==> config.mk <==
export PLATFORM = asap7
export DESIGN_NAME = mac_requant
export DESIGN_NICKNAME = d
export VERILOG_FILES = /design/src/rtl/mac_requant.sv
export SDC_FILE = /design/constraint.sdc
export NUM_CORES = 2
export LEC_CHECK = 0
export ABC_AREA = 1
export BUFFER_PORTS_ARGS = -buffer_cell BUFx2_ASAP7_75t_R
export CAP_MARGIN = 25
export CORE_MARGIN = 1.5
export CORE_UTILIZATION = 65
export CORNER = WC
export CTS_CLUSTER_DIAMETER = 30
export DETAILED_ROUTE_END_ITERATION = 10
export GPL_ROUTABILITY_DRIVEN = 1
export PLACE_DENSITY_LB_ADDON = 0.12
export SETUP_SLACK_MARGIN = 30.0
export SYNTH_ARGS = -nofsm -noshare
export SYNTH_HDL_FRONTEND = slang
export SYNTH_SLANG_ARGS = --single-unit
==> constraint.sdc <==
# times in ps, capacitances in fF
create_clock -name clk -period 2370 [get_ports clk]
set_input_delay 355.5 -clock clk [delete_from_list [all_inputs] [get_ports clk]]
set_output_delay 355.5 -clock clk [all_outputs]
set_load 3 [all_outputs]
==> src/rtl/mac_requant.sv <==
// Requantization back-end for the MAC: scales, rounds, shifts and saturates
// packed accumulator lanes into packed low-precision operand words.
module mac_requant #(
  parameter int ACC_W   = 24,
  parameter int OUT_W   = 16,
  parameter int SCALE_W = 8,
  parameter int CNT_W   = 16
) (
  input  logic               clk,
  input  logic               rst_n,
  input  logic               in_valid,
  output logic               in_ready,
  input  logic [3:0]         in_mode,
  input  logic [ACC_W-1:0]   in_acc,
  input  logic [SCALE_W-1:0] cfg_scale,
  input  logic [4:0]         cfg_shift,
  output logic               out_valid,
  input  logic               out_ready,
  output logic [OUT_W-1:0]   out_data,
  output logic [3:0]         out_mode,
  output logic               err,
  output logic [CNT_W-1:0]   sat_cnt,
  input  logic               sat_clr
);

  localparam int PW   = 34;
  localparam int SW   = ACC_W / 4;
  localparam int MW   = ACC_W / 2;
  localparam int OW_S = OUT_W / 4;
  localparam int OW_M = OUT_W / 2;

  localparam logic signed [PW-1:0] HI_S = PW'(2**(OW_S-1) - 1);
  localparam logic signed [PW-1:0] LO_S = -PW'(2**(OW_S-1));
  localparam logic signed [PW-1:0] HI_M = PW'(2**(OW_M-1) - 1);
  localparam logic signed [PW-1:0] LO_M = -PW'(2**(OW_M-1));
  localparam logic signed [PW-1:0] HI_L = PW'(2**(OUT_W-1) - 1);
  localparam logic signed [PW-1:0] LO_L = -PW'(2**(OUT_W-1));

  localparam logic [OUT_W-1:0] LM_S = OUT_W'(2**OW_S - 1);
  localparam logic [OUT_W-1:0] LM_M = OUT_W'(2**OW_M - 1);

  typedef enum logic [1:0] {FMT_S, FMT_M, FMT_L, FMT_BAD} fmt_e;

  // Handshake
  logic s1_v, s2_v, s1_adv, s2_adv, accept;

  assign s2_adv    = ~s2_v | out_ready;
  assign s1_adv    = ~s1_v | s2_adv;
  assign in_ready  = s1_adv;
  assign accept    = in_valid & in_ready;
  assign out_valid = s2_v;

  // Input decode and lane products
  fmt_e                  in_fmt;
  logic signed [PW-1:0]  lane    [4];
  logic signed [PW-1:0]  prod    [4];
  logic signed [PW-1:0]  scale_x;

  always_comb begin
    case (in_mode)
      4'b0010: in_fmt = FMT_S;
      4'b0100: in_fmt = FMT_M;
      4'b1000: in_fmt = FMT_L;
      default: in_fmt = FMT_BAD;
    endcase
  end

  always_comb begin
    scale_x = $signed({{(PW-SCALE_W){1'b0}}, cfg_scale});
    for (int unsigned i = 0; i < 4; i++) lane[i] = '0;
    case (in_fmt)
      FMT_S: begin
        for (int unsigned i = 0; i < 4; i++)
          lane[i] = {{(PW-SW){in_acc[SW*i+SW-1]}}, in_acc[SW*i +: SW]};
      end
      FMT_M: begin
        lane[0] = {{(PW-MW){in_acc[MW-1]}}, in_acc[MW-1:0]};
        lane[1] = {{(PW-MW){in_acc[ACC_W-1]}}, in_acc[ACC_W-1:MW]};
      end
      FMT_L: lane[0] = {{(PW-ACC_W){in_acc[ACC_W-1]}}, in_acc};
      default: ;
    endcase
    for (int unsigned i = 0; i < 4; i++) prod[i] = lane[i] * scale_x;
  end

  // Stage 1 registers
  fmt_e                  s1_fmt;
  logic [3:0]            s1_mode;
  logic [4:0]            s1_shift;
  logic signed [PW-1:0]  s1_p [4];

  // Stage 2 combinational: round, shift, clamp, pack
  logic signed [PW-1:0]  rnd, hi, lo;
  logic signed [PW-1:0]  sum [4];
  logic signed [PW-1:0]  y   [4];
  logic [OUT_W-1:0]      v   [4];
  logic [3:0]            f;
  logic [OUT_W-1:0]      s2_data;
  logic [2:0]            nsat;
  logic [CNT_W:0]        cnt_sum;
  logic [CNT_W-1:0]      cnt_next;

  always_comb begin
    rnd = '0;
    if (s1_shift != 5'd0) rnd = {{(PW-1){1'b0}}, 1'b1} << (s1_shift - 5'd1);
    case (s1_fmt)
      FMT_S:   begin hi = HI_S; lo = LO_S; end
      FMT_M:   begin hi = HI_M; lo = LO_M; end
      default: begin hi = HI_L; lo = LO_L; end
    endcase
    for (int unsigned i = 0; i < 4; i++) begin
      sum[i] = s1_p[i] + rnd;
      y[i]   = sum[i] >>> s1_shift;
      f[i]   = 1'b0;
      if (y[i] > hi) begin
        v[i] = hi[OUT_W-1:0];
        f[i] = 1'b1;
      end else if (y[i] < lo) begin
        v[i] = lo[OUT_W-1:0];
        f[i] = 1'b1;
      end else begin
        v[i] = y[i][OUT_W-1:0];
      end
    end
  end

  // Only lanes that exist in the beat's format are packed and counted
  always_comb begin
    case (s1_fmt)
      FMT_S: begin
        s2_data = (v[0] & LM_S) | ((v[1] & LM_S) << OW_S) |
                  ((v[2] & LM_S) << (2*OW_S)) | ((v[3] & LM_S) << (3*OW_S));
        nsat = {2'b0, f[0]} + {2'b0, f[1]} + {2'b0, f[2]} + {2'b0, f[3]};
      end
      FMT_M: begin
        s2_data = (v[0] & LM_M) | ((v[1] & LM_M) << OW_M);
        nsat    = {2'b0, f[0]} + {2'b0, f[1]};
      end
      default: begin
        s2_data = v[0];
        nsat    = {2'b0, f[0]};
      end
    endcase
    cnt_sum  = {1'b0, sat_cnt} + {{(CNT_W-2){1'b0}}, nsat};
    cnt_next = cnt_sum[CNT_W] ? '1 : cnt_sum[CNT_W-1:0];
  end

  always_ff @(posedge clk) begin
    if (!rst_n) begin
      s1_v     <= 1'b0;
      s2_v     <= 1'b0;
      err      <= 1'b0;
      s1_fmt   <= FMT_BAD;
      s1_mode  <= '0;
      s1_shift <= '0;
      for (int unsigned i = 0; i < 4; i++) s1_p[i] <= '0;
      out_data <= '0;
      out_mode <= '0;
      sat_cnt  <= '0;
    end else begin
      err <= accept & (in_fmt == FMT_BAD);
      if (s1_adv) begin
        s1_v <= accept & (in_fmt != FMT_BAD);
        if (accept) begin
          s1_fmt   <= in_fmt;
          s1_mode  <= in_mode;
          s1_shift <= cfg_shift;
          for (int unsigned i = 0; i < 4; i++) s1_p[i] <= prod[i];
        end
      end
      if (s2_adv) begin
        s2_v <= s1_v;
        if (s1_v) begin
          out_data <= s2_data;
          out_mode <= s1_mode;
        end
      end
      if (sat_clr)
        sat_cnt <= '0;
      else if (s1_v && s2_adv)
        sat_cnt <= cnt_next;
    end
  end

endmodule

Yosys cells after proc, flatten, opt, wreduce, memory -nomap -nowiden
Memories as Yosys holds them, arrays and structs flattened.
Cells that the tools add are included.

cells by class
  div/mod/pow operators = 0
  reduce and logical (&&, ||, !) cells = 7
  magnitude comparators = 8
  multipliers = 4
  $add $sub $neg = 9
  mux-type cells = 35
  shift-type cells = 5
  equality and inequality tests = 8
  bitwise gates (word level) = 16

operator list
  operator                                           number
  two-way mux 34 bit                                 5
  adder 34 bit                                       4
  > comparator 34 x 16 -> 1 bit                      4
  less-than comparator 34 x 16 -> 1 bit              4
  multiplier 34 x 9 -> 34 bit                        4
  >>> shifter 34 x 5 -> 34 bit                       4
  case mux 34 bit (3 select lines)                   1
  two-way mux 68 bit                                 1
  case mux 34 bit (2 select lines)                   1
  case mux 15 bit (2 select lines)                   2
  two-way mux 16 bit                                 3
  << shifter 1 x 5 -> 34 bit (first input constant)  1
  case mux 16 bit (2 select lines)                   1
  adder 16 x 3 -> 17 bit                             1
  two-way mux 4 bit                                  4
  two-way mux 8 bit                                  2
  OR 12 x 16 -> 16 bit                               1
  OR 8 x 16 -> 16 bit                                1
  two-way mux 1 bit                                  13
  OR 8 x 12 -> 12 bit                                1
  OR 4 x 8 -> 8 bit                                  1
  adder 3 x 1 -> 3 bit                               2
  OR 1 bit                                           6
  case mux 2 bit (3 select lines)                    1
  16 further kinds                                   24

word-level totals
  input bits = 46
  register bits after elaboration = 50
  RAM bits = 136
  word-level logic and storage cells = 102
  memories = 1
  bits in latches = 0
  output and inout port bits = 39
  bits in read-only memories = 0

memories
  name  depth  bits a word  rd ports  clocked after Yosys merged registers in  write ports  RTL line  RTL
  s1_p  4      34           4         0                                        4            90        logic signed [PW-1:0] s1_p [4];

Longest topological paths before layout
  depth after elaboration = 14
  gate-level depth with buffers = 48

Worst setup path after synthesis
Ideal clock, no wire load.

  path type = input-to-reg
  from = in in_mode[2]
  to = mem s1_p[0][30]
  required time = 2340.6 ps
  setup slack = 272.6 ps
  stages = 46
  path buffers = 4
  data arrival time = 2068.0 ps
  path through = INVx1 > AND4x1 > BUFx2 > OR2x2 > NOR2x1 > INVx1 > BUFx2 > BUFx2 > BUFx2 > AND3x1 > FAx1 > INVx1 > FAx1 > INVx1 > FAx1 > NOR2x1 > FAx1 > INVx1 > (+10 left out) > MAJx2 > INVx1 > AO221x1 > AO221x1 > AO221x1 > AO221x1 > AO221x1 > AND2x2 > INVx1 > AO21x1 > NOR2x1 > INVx1 > AO21x1 > NOR2x1 > INVx1 > AO21x1 > XOR2x2 > AO22x1

RTL lines
  item         RTL line  RTL
  from (decl)  13        input logic [3:0] in_mode,
  to (decl)    90

==> results.txt <==
The first routing iteration left approximately 960 violations. Of the cells placed in the final design, the portion with a size suffix greater than 1 is 0.225. The tree is rooted in a BUFx8. In this run the standard cell core region covers between 800 and 900 um^2.

The worst setup path is launched from a primary input. The post-synthesis net count is 5851. The setup fix buffers added after clock tree synthesis came out at 0.

The time the final worst path needs with I/O delays and setup is between 2000 and 2500 ps. In this run the critical register-to-register path is launched from s1_shift[3]. The post-synthesis sequential element count is between 100 and 150. The yosys synthesis warning count came out at 1. Relative to the synthesized area, the layout overhead comes to 0.456%. Post-CTS repair changed the size of 0 cells.

The total power per unit cell area came out at 579 mW/mm^2. The instance area after placement came out at 573 um^2. The finished cells cover just under 600 um^2. The cell repeated most along the worst path is INVx1.

The delay of the slowest cell on the worst path is 102 ps. The final layout contains routed wiring with a total length of 13300 um. At the end of routability-driven placement, the weighted congestion stood at roughly 0.64. The number of standard cells in the layout, taps in and fillers out is between 5000 and 6000. The number of max-cap violations is 0. The hold-fix buffer count after cts is 0. The total buffers and inverters traversed by the critical path is 13. The number of setup violations in the final report is 0. The clock latency on the worst-skew pair came out at 123 ps. The tightest min-delay check is of the flip-flop to flip-flop type. The largest net degree at the start of global routing is a little under 70. The slew of the pin with the lowest slew margin is between 200 and 300 ps. The remaining routing DRC violations is 0.

The worst register-to-register path has a depth of 39. The number of antenna diodes in the final layout is 0. The maximum net fanout on the critical path came out at 28. The number of instances in the placed design came out at roughly 5600. The number of rows in the core area came out at 110. The critical path in this run is classified as primary input to flip-flop. Setup repair after global routing left no endpoint under its margin. The final number of hold-violating endpoints came out at 0. The number of iterations in the first detailed-routing pass came out at 4. The leakage power summed over all cells came out at between 7000 and 8000 nW. The total number of nets in the final design came out at between 5000 and 6000.

Data on the critical path arrives at its endpoint at between 2000 and 2500 ps. The largest buffer count on any clock path is 2. On the final layout, the worst clock skew is 10.5 ps. For this run, the register share of the synthesized area comes to 0.0675.

The predominant post-synthesis flop cell is DFFHQNx1. The final HPWL from detailed placement is approximately 11000 um. The most numerous cell in the Yosys netlist is INVx1. The cell area after technology mapping is just under 600 um^2. The detailed router placed ~44000 vias in this run. After synthesis, the most frequently instantiated cells are INVx1, NOR2x1, NAND2x1. The setup slack on the worst flop-to-flop path came out at 318 ps. The starting utilization of the core area came out at 0.653. The total congestion overflow after global routing is 0.

The floorplan die height is 32.8 um. The routed wirelength normalized by instance count came out at roughly 2.3 um. The worst hold path terminates at s1_p[2][5].

The final-layout worst hold slack came out at ~78 ps. STA classifies the critical path endpoint as a flip-flop. The area share of the largest cell type after synthesis came out at 0.0978. The number of buffer cells added on primary ports came out at between 80 and 90. The number of global-route vias before repair is just under 40000.

The share of flip-flops with an asynchronous set or reset came out at 0. The part of the cycle the worst path needs came out at 0.883. Clock-pin slew was measured on the worst setup and hold paths at 19 ps. Buffers inserted during clock tree synthesis total 17. The clock drives around 130 sinks. The destination of the worst register-to-register timing path is sat_cnt[10].

The H-tree was split into 4 levels. After synthesis, the cell types taking the most area are AOI21x1, FAx1, OAI21x1, XOR2x2, NOR2x1. TritonCTS built the clock tree. The setup TNS is 0 ps. After synthesis, the netlist uses 45 different library cells. The first global-routing pass estimated 20700 um of wire. The max-slew violation count is 0. The standard cell with the maximum stage delay on the critical path is BUFx2. The fmax is roughly 0.48 GHz. The die area is roughly 0.0011 mm^2. The final design utilization came out at 0.656. The kind of cell adding the most delay to the critical path is simple AND/OR/NAND/NOR gates.

For this run, the total global-route usage over all layers was measured as 0.148. The gate count of the mapped netlist is roughly 5500. The biggest area contributor in the post-synthesis netlist is AOI21x1.

The required time of the worst setup path is about 2500 ps. The instance count along the most critical hold path is 1. A synthesized cell averages between 0.1 and 0.15 um^2. The flow ran to the end, and the final reports show no timing, DRC or antenna violations.

The detail-routed via count per cell came out at about 7.8. In this run the remaining antenna-violating nets after routing total 0. The largest voltage drop on the vdd net is around 640 uV. The width of the chip came out at around 33 um. 85 I/O pins were placed. The hold path startpoint is s1_p[2][5]. The normalized max-slew margin is 0.165.
==> layout make-up <==
cell class | instances | area, um^2
multi-input cells | 4106 | 471
well taps | 276 | 8.05
repair buffers | 144 | 11.1
fillers | 5328 | 304
clock inverters | 9 | 1.28
clock buffers | 23 | 7.01
inverters | 971 | 43.2
flip-flops and latches | 134 | 39.2
==> worst max path at each step <==
stage / from / to / slack (ps) / cells after the start
global placement: in_mode[2] / s1_p[0][30] / 196 / 44
detailed placement: in_mode[2] / s1_p[0][30] / 173 / 44
CTS: in_mode[2] / s1_p[0][30] / 296 / 44
global route: in_mode[2] / s1_p[0][30] / 202 / 44
finish: in_mode[2] / s1_p[0][30] / 278 / 44
floorplan: in_mode[2] / s1_p[0][30] / 273 / 46
==> cell families (layout without fill, tap and decap cells) <==
group / count (synthesis) / count (layout) / share of synthesized area
AOI/OAI and AO/OA: 1582 / 1582 / 0.306
DFF: 134 / 134 / 0.0675
xor gates and xnor gates: 377 / 377 / 0.105
buffers and inverters: 1295 / 1147 / 0.118
and+or+nand+nor: 1856 / 1856 / 0.304
adders and majority gates: 291 / 291 / 0.100
==> registers in the layout, indices dropped and copies added, names as in the netlist <==
signal,cells
s1_p,84
out_data,16
sat_cnt,16
s1_shift,5
out_mode,4
s1_mode,4
s1_fmt,2
err,1
out_valid,1
s1_v,1
==> report_power, final <==
group          internal (mW)  switching (mW)  leakage (nW)  total, mW
registers             0.0578         0.00408           356     0.0623
clock network         0.0520          0.0281           168     0.0803
logic                 0.0733           0.114          6970      0.194
==> worst register-to-register path, delay by kind of cell (launching register included) <==
kind / cells / stage delay (ps)
AO/OA/AOI/OAI: 12 / 461
XOR/XNOR: 1 / 44
adder cells (fa/ha/maj): 2 / 88
buffers and inverters: 5 / 314
flip-flops: 1 / 184
AND/OR/NAND/NOR: 19 / 931
==> through the flow <==
step	worst slack [ps]	power [mW]
final	278	0.336
after floorplan	273	0.238
after CTS	296	0.336
after global routing	202	0.348
after global placement	196	0.255
after detailed placement	173	0.257
==> routing by layer <==
layer | share of wire | GRT usage | routed length, um
M5 | 0.019 | 0.0216 | 247
M6 | 0 | 0 | 0
M3 | 0.50 | 0.309 | 6680
M4 | 0.11 | 0.0314 | 1500
M7 | 0 | 0 | 0
M2 | 0.36 | 0.355 | 4840
==> layout by cell type, fill, tap and decap left out, types with 15 or more instances in the layout <==
master    instances
AND2x2          403
AND3x1          180
AND4x1           19
AO21x1          315
AO221x1          22
AO22x1           47
AO32x1           61
AOI21x1         485
BUFx16f          16
BUFx2           127
DFFHQNx1        128
FAx1            270
INVx1           949
INVx2            15
MAJx2            21
NAND2x1         490
NAND2x2          21
NAND3x1         102
NOR2x1          511
NOR3x1           42
OA211x2          28
OA21x2          116
OAI21x1         454
OAI22x1          31
OR2x2            27
OR3x1            38
XNOR2x2          64
XOR2x2          313
(Power assumes the default switching activity.)
